<file path="config.mk">
export PLATFORM = asap7
export DESIGN_NAME = dts_result_collector
export DESIGN_NICKNAME = d
export VERILOG_FILES = /design/src/rtl/dts_result_collector.sv
export SDC_FILE = /design/constraint.sdc
export NUM_CORES = 1
export LEC_CHECK = 0
export BUFFER_PORTS_ARGS = -buffer_cell BUFx2_ASAP7_75t_R
export CAP_MARGIN = 20
export CORE_MARGIN = 1
export CORE_UTILIZATION = 51
export CORNER = WC
export CTS_BUF_LIST = BUFx8_ASAP7_75t_R BUFx16f_ASAP7_75t_R
export CTS_CLUSTER_SIZE = 8
export DETAILED_ROUTE_END_ITERATION = 10
export HOLD_SLACK_MARGIN = 2.0
export PLACE_DENSITY_LB_ADDON = 0.15
export SLEW_MARGIN = 20
export SYNTH_ARGS = -nofsm -noshare
export SYNTH_HDL_FRONTEND = slang
export SYNTH_SLANG_ARGS = --single-unit
</file>
<file path="constraint.sdc">
# times in ps, capacitances in fF
create_clock -name clk -period 463 [get_ports clk]
set_clock_uncertainty 15 [all_clocks]
set_input_delay 92.6 -clock clk [delete_from_list [all_inputs] [get_ports clk]]
set_output_delay 92.6 -clock clk [all_outputs]
set_load 5 [all_outputs]
</file>
<file path="src/rtl/dts_result_collector.sv">
// dts_result_collector: polls the DTS search array, reads its result rows and streams them downstream
// Ports:
//   clk, reset          clock, synchronous active-high reset
//   snapshot_req        host progress-dump request, held pending until served from IDLE
//   doneAggregate       a worker holds a solution (only looked at in IDLE)
//   poll / ready        start array fill / array result RAM is filled and held
//   rowAddr / row       result RAM read port, one-cycle registered read latency
//   anotherOneBroadcast restart pulse to the workers after a solution frame
//   out_*               downstream row stream with valid/ready handshake and frame delimiters
//   result_count        completed solution frames (wrapping)
//   timeout_err         sticky flag: the array never raised ready for a frame
//   busy                high whenever the collector is not IDLE
module dts_result_collector #(
  parameter int n = 3,
  parameter int M = 19,
  parameter int GUARD_CYCLES = 3,
  parameter int READY_TIMEOUT = 1024,
  parameter int COOLDOWN_CYCLES = 4
) (
  input  logic                                clk,
  input  logic                                reset,
  input  logic                                snapshot_req,
  input  logic                                doneAggregate,
  input  logic                                ready,
  output logic                                poll,
  output logic [(n > 1 ? $clog2(n) : 1)-1:0] rowAddr,
  input  logic [M:0]                          row,
  output logic                                anotherOneBroadcast,
  output logic [M:0]                          out_data,
  output logic                                out_valid,
  input  logic                                out_ready,
  output logic                                out_first,
  output logic                                out_last,
  output logic                                out_found,
  output logic [15:0]                         result_count,
  output logic                                timeout_err,
  output logic                                busy
);
  localparam int AW = n > 1 ? $clog2(n) : 1;
  localparam int CMAX0 = GUARD_CYCLES > COOLDOWN_CYCLES ? GUARD_CYCLES : COOLDOWN_CYCLES;
  localparam int CMAX = CMAX0 > READY_TIMEOUT ? CMAX0 : READY_TIMEOUT;
  localparam int CW = $clog2(CMAX + 1);

  typedef enum logic [3:0] {IDLE, POLL, GUARD, WAIT_READY, FETCH, CAPTURE, SEND, RELEASE, COOLDOWN} stateT;

  stateT         state;
  logic [AW-1:0] i;
  logic [CW-1:0] cnt;
  logic          snapPending;

  always_ff @(posedge clk) begin
    if (reset) begin
      state               <= IDLE;
      poll                <= 1'b0;
      anotherOneBroadcast <= 1'b0;
      out_valid           <= 1'b0;
      out_first           <= 1'b0;
      out_last            <= 1'b0;
      out_found           <= 1'b0;
      busy                <= 1'b0;
      timeout_err         <= 1'b0;
      rowAddr             <= '0;
      out_data            <= '0;
      result_count        <= '0;
      snapPending         <= 1'b0;
      i                   <= '0;
      cnt                 <= '0;
    end else begin
      case (state)
        IDLE: if (doneAggregate || snapPending) begin
          state       <= POLL;
          poll        <= 1'b1;
          busy        <= 1'b1;
          out_found   <= doneAggregate;
          snapPending <= 1'b0;
        end
        POLL: begin
          state <= GUARD;
          poll  <= 1'b0;
          i     <= '0;
          cnt   <= '0;
        end
        // ready may still be asserted from the previous frame; ignore it here
        GUARD: begin
          cnt <= cnt + 1'b1;
          if (cnt == CW'(GUARD_CYCLES - 1)) begin
            state <= WAIT_READY;
            cnt   <= '0;
          end
        end
        WAIT_READY: if (ready) begin
          state   <= FETCH;
          rowAddr <= i;
        end else if (cnt == CW'(READY_TIMEOUT - 1)) begin
          state       <= IDLE;
          busy        <= 1'b0;
          timeout_err <= 1'b1;
        end else begin
          cnt <= cnt + 1'b1;
        end
        FETCH: state <= CAPTURE;
        CAPTURE: begin
          state     <= SEND;
          out_data  <= row;
          out_first <= i == '0;
          out_last  <= i == AW'(n - 1);
          out_valid <= 1'b1;
        end
        // out_valid is always high in SEND, so out_ready alone marks the handshake
        SEND: if (out_ready) begin
          out_valid <= 1'b0;
          if (!out_last) begin
            state   <= FETCH;
            i       <= i + 1'b1;
            rowAddr <= i + 1'b1;
          end else if (out_found) begin
            state               <= RELEASE;
            anotherOneBroadcast <= 1'b1;
            result_count        <= result_count + 1'b1;
          end else begin
            state <= IDLE;
            busy  <= 1'b0;
          end
        end
        RELEASE: begin
          state               <= COOLDOWN;
          anotherOneBroadcast <= 1'b0;
          cnt                 <= '0;
        end
        COOLDOWN: begin
          cnt <= cnt + 1'b1;
          if (cnt == CW'(COOLDOWN_CYCLES - 1)) begin
            state <= IDLE;
            busy  <= 1'b0;
          end
        end
        default: state <= IDLE;
      endcase
      // a request in the same cycle a frame starts survives the clear above
      if (snapshot_req) snapPending <= 1'b1;
    end
  end
endmodule

</file>
# Word-level counts from Yosys, hierarchy flattened
# Index checks and enable logic that the tools add are counted.
# word_totals
output_inout_bits	46
in_bits	26
regBits	64
# op_classes
n_bitwise	1
n_eq_ne	25
muxes	36
n_addsub	3
n_reduce_logical	25
# ops
operator	count
case mux 11 bit (4 select lines)	1
case mux 4 bit (9 select lines)	1
two-way mux 11 bit	3
two-way mux 4 bit	6
!= test 2 bit, second input constant	12
equality test 11 x 2 -> 1 bit, second input constant	2
adder 16 x 1 -> 16 bit, second input constant	1
equality test 4 x 3 -> 1 bit, second input constant	4
two-way mux 1 bit	14
nonzero test 2 bit	7
AND reduction 4 bit	3
adder 11 x 1 -> 11 bit, second input constant	1
equality test 11 x 10 -> 1 bit, second input constant	1
AND reduction 3 bit	3
equality test 4 x 2 -> 1 bit, second input constant	2
case mux 2 bit (2 select lines)	2
AND reduction 2 bit	4
AND reduction 8 bit	1
nonzero test 4 bit	2
two-way mux 2 bit	3
two-way mux 3 bit	2
case mux 1 bit (2 select lines)	3
AND reduction 5 bit	1
equality test 4 x 1 -> 1 bit, second input constant	1
other kinds (10)	10

# Logic depth before layout (Yosys ltp)
# Gate-level depths: netlist (run 1).
# logic_depth
ltp_word	4
ltp_mapped	8

# Worst setup path before layout (run 1)
# OpenSTA, ideal clock, no wires.
# synth_timing
kind	reg2reg
from	reg result_count[2]
to	reg result_count[15]
synth_period_minus_slack_ps	517.7
arrival_ps	475.1
path_stages_with_launch	7
slack_ps	-54.7
path_cell_list	DFFHQNx1 > OR5x1 > OR4x1 > OR4x2 > OR5x1 > XNOR2x1 > AND2x4
# synth_between
elab_chain_len	1
# synth_rtl
element	line	rtl
from (decl)	35	output logic [15:0] result_count,
from (signal assigned)	119	result_count <= result_count + 1'b1;
adder 16 x 1 -> 16 bit	119	
# No other way between the ends.
# A chain may end at the register's enable or synchronous reset.

# Worst setup path after layout (run 1)
# layout_timing
from	reg result_count[4]
to	reg result_count[15]
# Same word-level chain as after synthesis.

==> metrics.csv, run 1 <==
metric,value,unit
core,91.85,sq um
port_buffers,71,
dieArea,138.5,sq um
yosysTopAreaCell,DFFHQNx1,
htree_levels,3,
grt_pass1_wl,1.539,mm
n_antenna_cell,0,
wire_per_inst,1.646,microns
drt_pass1_iterations,3,
tightest_slew,155.8,ps
gp_congestion,0.5340,
synth_area_leaders,"DFFHQNx1, BUFx2, INVx1, OA211x2, OR2x2",
syn_inst,411,
synth_xor_area_share,3.055,%
synth.top_cells.by_count,"INVx1, DFFHQNx1, BUFx2",
stdcell_count,570,
dp_hpwl,696.3,microns
yosys_warnings,1,
drt_wl_total,938,microns
clock-sinks,64,
p_total,314.7,uW
synthDistinctLibCells,31,
worst_setup_path_end_kind,flop,
hold_class,in -> reg,
netlist.area_leader.share,38.33,%
grt_pass1_vias,3525,
relSlewSlack,51.31,%
slowest_delay,85,ps
die_x,11.77,microns
max_freq,2.133,GHz
vias,3737,
routed_via_density,6.556,
fin_crit_sh,101.3,%
grt_overflow_total,0,
place_inst,552,
slew_viol_final,0,
drive_above_1_share,45.20,%
synth_comb_area_leader,simple AND/OR/NAND/NOR gates,
min_period,468.8,ps
synth.net_count,437,
finalSetupViolCount,2,
cp.required,519,ps
root_buffer,BUFx8,
final_core_util,64.05,%
p_leak,0.8636,uW
cts_tree,built,
rows,35,
grt_max_degree,33,
cts_max_path_buffers,2,
ant_nets,0,
worstPathArrival,525,ps
area_delta_synth_final,20.84,%
start_kind,flop,
syn_area_per_cell,0.1185,sq um
cpMostUsedCell,OR5x1,
synth_compound_area_share,18.57,%
final_nets,521,
clk_latency,74,ps
pin_count,72,
drtIter0Drc,130,
drt_drc_violations_left,0,
synth-async-reset-ratio,0,%
synth-seq-cells,64,
yosys.area_share.adder,0,%
finalWorstSetupSlack,-5.844,ps
hold_viol,0,
crit_chain,"OR5x1, OR4x1, OR4x2, OR5x1, XNOR2x1, AND2x4",
initial_core_util,53.00,%
synth_flop_cell,DFFHQNx1,
drv_cap,0,
critPathKind,reg -> reg,
cts_hold_buf,0,
cts_buffers,9,
netlist_area,48.68,sq um
synthSimpleGateAreaFrac,26.77,%
irDropWorstVdd,2.542,mV
die_y,11.77,microns
rsz0062_at_grt,yes,
crit_slowest_cell,OR5x1,
synth_most_common_cell,INVx1,
cp_max_fo,5,
status,"finished, violations left",
reg2regPathDepth,6,
clk_pin_slew,23,ps
holdPathStages,2,
whs,41.12,ps
p_per_area,5349,mW/mm^2
grt_use_total,8.426,%
violations,negative setup slack,
ys_seq_area_share,38.33,%
==> critical path: cells and delay by family, from the launching register on <==
family	cells	cell delay [ps]
flip-flops	1	81
AND/OR/NAND/NOR	5	331
XOR/XNOR	1	40
==> cells in the final DEF (no fill, tap or decap), types with 2 or more instances in the layout <==
cell type	count
INVx1	69
DFFHQNx1	64
AND3x1	24
NOR2x1	12
AO32x1	10
BUFx2	106
XNOR2x1	3
AO21x1	17
AND3x2	2
OR5x1	7
AOI21x1	6
OR4x2	2
BUFx8	9
AND2x2	15
AOI211x1	3
AND2x4	2
OA211x2	24
NAND2x1	15
BUFx3	9
BUFx6f	3
AND4x1	10
OA21x2	10
OAI21x1	9
AND5x1	2
INVx2	6
OR2x2	26
OR4x1	7
XNOR2x2	5
OR3x1	14
==> final cells by class <==
class,instances,area (sq um)
multi-input cells,231,23.72
repair buffers,118,8.952
fillers,538,33.02
clock inverters,6,0.3791
clock buffers,10,1.895
flip-flops and latches,64,18.66
inverters,71,3.178
well taps,70,2.041
==> flip-flops by register name, summed over array words and instances (netlist names) <==
signal / flops
cnt: 11
rowAddr: 2
state: 4
out_valid: 1
anotherOneBroadcast: 1
snapPending: 1
timeout_err: 1
result_count: 16
out_data: 20
out_first: 1
busy: 1
poll: 1
i: 2
out_found: 1
out_last: 1
==> worst paths after layout <==
path | from | to | slack [ps]
setup / recovery | result_count[4] | result_count[15] | -6
hold / removal | snapshot_req | snapPending | 41
setup reg to reg | result_count[4] | result_count[15] | -6
hold reg to reg | poll | poll | 71
==> what timing repair did <==
| item | CTS | global route |
|---|---|---|
| setup endpoints to repair | 4 | 14 |
| setup buffers | 0 | 2 |
| resized for setup | 3 | 2 |
| pin swaps | 5 | 8 |
==> where the power goes <==
part / internal (uW) / switching, uW
clock: 66.0 / 49.6
combinational: 28.2 / 31.7
sequential: 135 / 2.89
total: 230 / 84.2
==> cell families (layout without fill, tap and decap cells) <==
logic type	Yosys count	in the layout
AO/OA/AOI/OAI	81	81
buffers and inverters	116	205
XOR/XNOR	9	9
flip-flops	64	64
AND/OR/NAND/NOR	141	141
==> metrics by stage <==
step                      instance area, sq um  TNS [ps]  worst slack (ps)
after floorplan                          48.76    -222.7            -54.20
after global placement                   56.18    -22.80            -10.95
after detailed placement                 56.18    -38.35            -15.76
after CTS                                58.61    -15.35            -11.08
after global routing                     58.83    -54.69            -16.22
final                                    58.83    -7.109            -5.844
==> metal layers <==
metal / GRT usage [%] / routed length [microns] / vias up
M2: 19.29 / 383 / 1978
M5: 2.995 / 45 / 0
M6: 0 / 0 / 0
M7: 0 / 0 / -
M4: 2.748 / 72 / 47
M1: - / - / 1523
M3: 16.22 / 437 / 189
No activity file was read; power rests on OpenSTA's default activity.
==> inputs of run 2 (changes only) <==
--- a/config.mk
+++ b/config.mk
@@ -5,14 +5,14 @@
 export SDC_FILE = /design/constraint.sdc
 export NUM_CORES = 1
 export LEC_CHECK = 0
-export BUFFER_PORTS_ARGS = -buffer_cell BUFx2_ASAP7_75t_R
 export CAP_MARGIN = 20
 export CORE_MARGIN = 1
-export CORE_UTILIZATION = 51
+export CORE_UTILIZATION = 57
 export CORNER = WC
 export CTS_BUF_LIST = BUFx8_ASAP7_75t_R BUFx16f_ASAP7_75t_R
 export CTS_CLUSTER_SIZE = 8
 export DETAILED_ROUTE_END_ITERATION = 10
+export DONT_BUFFER_PORTS = 1
 export HOLD_SLACK_MARGIN = 2.0
 export PLACE_DENSITY_LB_ADDON = 0.15
 export SLEW_MARGIN = 20
==> run 2 against run 1 <==
Against the previous run:
- the run still ends with negative setup slack unresolved
- global-route usage increased by 0.20 points
- register-to-register slack worse by 4 ps
- final area decreased by 8.8%
- first-iteration DRC count shrank 32%
- non-clock buffer count decreased by 71
- largest cell class unchanged
- combinational power fell by 7.3%
- largest power group unchanged
- sequential cell count stayed put
- routed wire length is 8.0% lower
- clock power down 4%
- total power down 2.7%
- hold slack worse by 29 ps
==> metrics.csv, run 2 (synthesis gave the netlist of run 1 again) <==
metric,value,unit,change
status,"finished, violations left",,
violations,negative setup slack,,
p_leak,0.7488,uW,-13%
rrSetupSlack,-10,ps,-4 ps
ant_nets,0,,unchanged
cts_buffers,9,,unchanged
clock_power_share,36.4,%,-0.4 points
switching_share,25.95,%,-0.82 points
fin_crit_sh,102.2,%,+0.93 points
wl_m3,387,microns,-11%
finalSetupViolCount,2,,unchanged
min_period,473.1,ps,+4.287 ps
slew_viol_final,0,,unchanged
grt_pass1_vias,3210,,-8.9%
gp_congestion,0.5597,,+4.8%
fillCellCount,463,,-14%
holdPathStages,2,,unchanged
grt_use_total,8.627,%,+0.20 points
routed_via_density,6.921,,+5.6%
dp_slack,-18.97,ps,-3.213 ps
port_buffers,0,,-100%
reg2reg_to,result_count[15],,
grt_max_degree,28,,-15%
cts_tree,built,,
clk_pin_slew,22,ps,about the same
vias,3419,,-8.5%
largestRegisters,"out_data (20), result_count (16), cnt (11)",,
die_y,11.24,microns,-4.5%
worstPathArrival,528,ps,+3 ps
hold_class,in -> reg,,
reg2regPathDepth,6,,unchanged
wire_per_inst,1.747,microns,+6.2%
final_nets,450,,-14%
multiInputGateArea,23.72,sq um,unchanged
tns,-18.72,ps,-11.61 ps
relSlewSlack,66.67,%,+15 points
core,81.79,sq um,-11%
regMostFlops,out_data,,
layout_common_cells,"INVx1, DFFHQNx1, BUFx2",,
cp.required,518,ps,about the same
rows,33,,-5.7%
drive_above_1_share,35.98,%,-9.2 points
wl_m4,92,microns,+28%
final_core_util,65.62,%,+1.6 points
n_antenna_cell,0,,unchanged
pwr-share-comb,18.3,%,-0.9 points
area_delta_synth_final,10.24,%,
cts_max_path_buffers,2,,unchanged
clock-sinks,64,,unchanged
grt_overflow_total,0,,unchanged
critPathKind,reg -> reg,,
irDropWorstVdd,2.068,mV,-19%
final_common_cell,INVx1,,
largest_register_ffs,20,,unchanged
initial_core_util,59.52,%,+6.5 points
pin_count,72,,unchanged
drv_cap,0,,unchanged
dp_hpwl,633,microns,-9.1%
hold_start,doneAggregate,,
regToRegStartpoint,result_count[2],,
rsz0062_at_grt,yes,,
hold_viol,0,,unchanged
drt_pass1_iterations,4,,+1
p_per_area,5703,mW/mm^2,+6.6%
htree_levels,3,,unchanged
seq_power_share,45.3,%,+1.3 points
seq_area,18.66,sq um,unchanged
drt_wl_total,863,microns,-8.0%
drtIter0Drc,88,,-32%
root_buffer,BUFx8,,
holdPathEnd,out_found,,
die_x,11.24,microns,-4.5%
internal_power,225.9,uW,-1.6%
tightest_slew,106.6,ps,-49.16 ps
finalWorstSetupSlack,-10.13,ps,-4.287 ps
worst_setup_path_end_kind,flop,,
clk_latency,75,ps,about the same
dieArea,126.4,sq um,-8.8%
wl_m2,318,microns,-17%
max_freq,2.114,GHz,-0.91%
drt_drc_violations_left,0,,unchanged
start_kind,flop,,
grt_pass1_wl,1.400,mm,-9.0%
switchingPower,79.41,uW,-5.7%
cp_max_fo,3,,-2
==> run 2: worst max-delay path by stage <==
| stage | startpoint | to | slack [ps] | cells after the start |
|---|---|---|---|---|
| 2_1_floorplan | result_count[2] | result_count[15] | -54 | 6 |
| 3_3_place_gp | result_count[2] | result_count[13] | -12 | 7 |
| 3_5_place_dp | result_count[2] | result_count[13] | -19 | 7 |
| 4_1_cts | result_count[1] | result_count[15] | -16 | 6 |
| 5_1_grt | result_count[2] | result_count[13] | -22 | 7 |
| 6_report | result_count[2] | result_count[15] | -10 | 6 |
==> run 2: critical path, cell delays in order, from the launching register on <==
cell and delay (ps):
DFFHQNx1 79, OR5x1 82, OR4x1 55, OR4x2 76
OR5x1 86, XNOR2x1 40, AND2x4 34
==> run 2: what timing repair did <==
item,4_1_cts,5_1_grt
setup endpoints to repair,4,14
hold endpoints to repair,7,0
resized for setup,2,6
pin swaps,4,8
setup buffers,2,3
hold buffers,1,0
==> run 2: layout make-up <==
cell class	count	area share, %
Clock buffer	11	3.586
Inverter	71	5.922
Multi-Input combinational cell	231	44.20
Sequential cell	64	34.77
Tap cell	66	3.586
Clock inverter	4	0.4618
Timing Repair Buffer	47	7.471
==> run 2: power by group through the flow <==
| stage | logic [uW] | clock network [uW] | registers [uW] |
|---|---|---|---|
| final | 56.1 | 111 | 139 |
| after global routing | 58.5 | 116 | 139 |
| after CTS | 54.4 | 112 | 139 |
| after detailed placement | 53.7 | 0 | 143 |
| after global placement | 53.6 | 0 | 143 |
| after floorplan | 43.9 | 0 | 143 |
==> run 2: through the flow <==
stage          hold WS (ps)  instance area, sq um  total power, uW  cells
2_1_floorplan         67.57                 48.76            186.9    411
3_3_place_gp          69.64                 50.78            196.4    473
3_5_place_dp          72.00                 50.78            196.7    473
4_1_cts               11.86                 53.32            305.2    491
5_1_grt               10.38                 53.67            313.9    494
6_report              12.13                 53.67            306.1    494
==> run 2: routing by layer <==
metal / track usage, % / part of all wire [%] / up-vias
M1: - / - / 1380
M2: 18.53 / 37 / 1757
M3: 16.26 / 45 / 221
M4: 3.422 / 11 / 61
M5: 4.290 / 7.5 / 0
M6: 0 / 0 / 0
M7: 0 / 0 / -
==> inputs of run 3 (changes only) <==
--- a/config.mk
+++ b/config.mk
@@ -7,7 +7,7 @@
 export LEC_CHECK = 0
 export CAP_MARGIN = 20
 export CORE_MARGIN = 1
-export CORE_UTILIZATION = 57
+export CORE_UTILIZATION = 62
 export CORNER = WC
 export CTS_BUF_LIST = BUFx8_ASAP7_75t_R BUFx16f_ASAP7_75t_R
 export CTS_CLUSTER_SIZE = 8
==> constraint.sdc (replaced) <==
# times in ps, capacitances in fF
create_clock -name clk -period 570 [get_ports clk]
set_clock_uncertainty 15 [all_clocks]
set_input_delay 114 -clock clk [delete_from_list [all_inputs] [get_ports clk]]
set_output_delay 114 -clock clk [all_outputs]
set_load 5 [all_outputs]
==> run 3 against run 2 <==
Against the previous run:
- first-iteration DRC count rose by 18%
- the run now ends clean
- sequential power is 19% lower
- register-to-register slack improved by 66 ps
==> metrics.csv, run 3 (synthesis gave the netlist of run 1 again) <==
metric,value,unit,change
status,finished clean,,
p_total,242.8,uW,-21%
drt_wl_total,838,microns,-2.9%
rsz0062_at_grt,no,,
core,76.05,sq um,-7.0%
seq_power_share,46.5,%,+1.2 points
p_per_area,4799,mW/mm^2,-16%
wire_per_inst,1.830,microns,+4.7%
routed_via_density,7.288,,+5.3%
final_nets,415,,-7.8%
internal_power,172.2,uW,-24%
grt_pass1_vias,3041,,-5.3%
grt_overflow_total,0,,unchanged
layout_common_cells,"INVx1, DFFHQNx1, OR2x2",,
tightest_slew,165.6,ps,+58.99 ps
drv_cap,0,,unchanged
clock-sinks,64,,unchanged
grt_pass1_wl,1.395,mm,-0.36%
htree_levels,3,,unchanged
switchingPower,69.89,uW,-12%
cts_hold_buf,0,,-1
hold_class,in -> reg,,
critPathKind,reg -> reg,,
irDropWorstVdd,1.542,mV,-25%
cpMostUsedCell,OR5x1,,
whs,12.75,ps,+0.6190 ps
drtIter0Drc,104,,+18%
drt_pass1_iterations,4,,unchanged
cts_max_path_buffers,2,,unchanged
p_leak,0.6673,uW,-11%
regMostFlops,out_data,,
worst_setup_path_end_kind,flop,,
post_cts_resize_count,0,,-2
die_y,10.86,microns,-3.4%
finalSetupViolCount,0,,-2
cp_max_fo,7,,+4
largest_register_ffs,20,,unchanged
clk_pin_slew,24,ps,+2 ps
die_x,10.86,microns,-3.4%
port_buffers,0,,unchanged
dp_hpwl,602.6,microns,-4.8%
stdcell_count,458,,-7.3%
cts_tree,built,,
slew_viol_final,0,,unchanged
cts_buffers,9,,unchanged
initial_core_util,64.02,%,+4.5 points
clock_power_share,38.0,%,+1.6 points
min_period,514.1,ps,+41.01 ps
grt_max_degree,37,,+32%
place_inst,442,,-6.6%
pwr-share-comb,15.5,%,-2.8 points
gp_congestion,0.5263,,-6.0%
dieArea,118.0,sq um,-6.6%
hold_viol,0,,unchanged
rows,32,,-3.0%
switching_share,28.79,%,+2.8 points
drive_above_1_share,30.20,%,-5.8 points
n_antenna_cell,0,,unchanged
drt_drc_violations_left,0,,unchanged
worstPathArrival,560,ps,+32 ps
max_freq,1.945,GHz,-8.0%
cts_setup_buffers,0,,-2
tns,0,ps,+18.72 ps
crit_chain,"OR5x1, OR4x1, OR4x2, OR5x1, XNOR2x1, AND2x4",,
start_kind,flop,,
cp_top_family,simple AND/OR/NAND/NOR gates,,
slowest_delay,94,ps,+8 ps
cp.required,616,ps,+98 ps
grt_use_total,8.869,%,+0.24 points
cp_num_buf_inv,0,,unchanged
crit_slowest_cell,OR5x1,,
finalWorstSetupSlack,55.86,ps,+65.99 ps
vias,3338,,-2.4%
dp_slack,51.61,ps,+70.58 ps
final_common_cell,INVx1,,
clk_latency,75,ps,about the same
relSlewSlack,48.24,%,-18 points
pin_count,72,,unchanged
fin_crit_sh,90.20,%,-12 points
ant_nets,0,,unchanged
root_buffer,BUFx8,,
largestRegisters,"out_data (20), result_count (16), cnt (11)",,
area_delta_synth_final,3.923,%,
run 3: cell types whose count changed in the layout (fill, tap and decap cells not counted), sizes merged:
| cell | delta |
|---|---|
| CKINVDC | +1 |
| INV | +2 |
| BUF | -37 |
run 3: worst paths after layout:
path | start | endpoint | slack [ps] | cells after the start
min reg2reg | poll | poll | 71 | 1
min | reset | state[1] | 13 | 1
max reg2reg | result_count[4] | result_count[15] | 56 | 6
max | result_count[4] | result_count[15] | 56 | 6
run 3: area by class of cell:
cell class / instances / area (sq um)
clock inverter: 7 / 0.8748
timing repair buffer: 12 / 0.8894
clock buffer: 9 / 1.575
fill: 425 / 25.46
tap: 64 / 1.866
multi-input combinational: 231 / 23.56
sequential: 64 / 18.66
inverter: 71 / 3.164
run 3: routing by layer:
metal | vias to the layer above | wire (microns) | GRT usage, %
M1 | 1311 | - | -
M6 | 0 | 0 | 0
M3 | 228 | 375 | 15.95
M4 | 53 | 95 | 3.845
M7 | - | 0 | 0
M5 | 0 | 47 | 3.681
M2 | 1746 | 321 | 20.25
run 3: power groups by stage:
stage,Clock (uW),Combinational [uW],Sequential [uW]
after detailed placement,0,37.2,116
after floorplan,0,35.4,116
after CTS,93.1,37.4,113
final,92.3,37.6,113
after global routing,96.9,39.3,113
after global placement,0,37.1,116
run 3: worst reg2reg max path: stages (launching register included):
cell      delay (ps)
DFFHQNx1          87
OR5x1             94
OR4x1             65
OR4x2             90
OR5x1             90
XNOR2x1           26
AND2x4            34
run 3: stage by stage:
step                instance area, sq um  util, %
detailed placement                 48.14    63.31
floorplan                          48.68        -
finish                             50.59    66.53
CTS                                50.59    66.53
global placement                   48.14    63.31
global route                       50.59    66.53
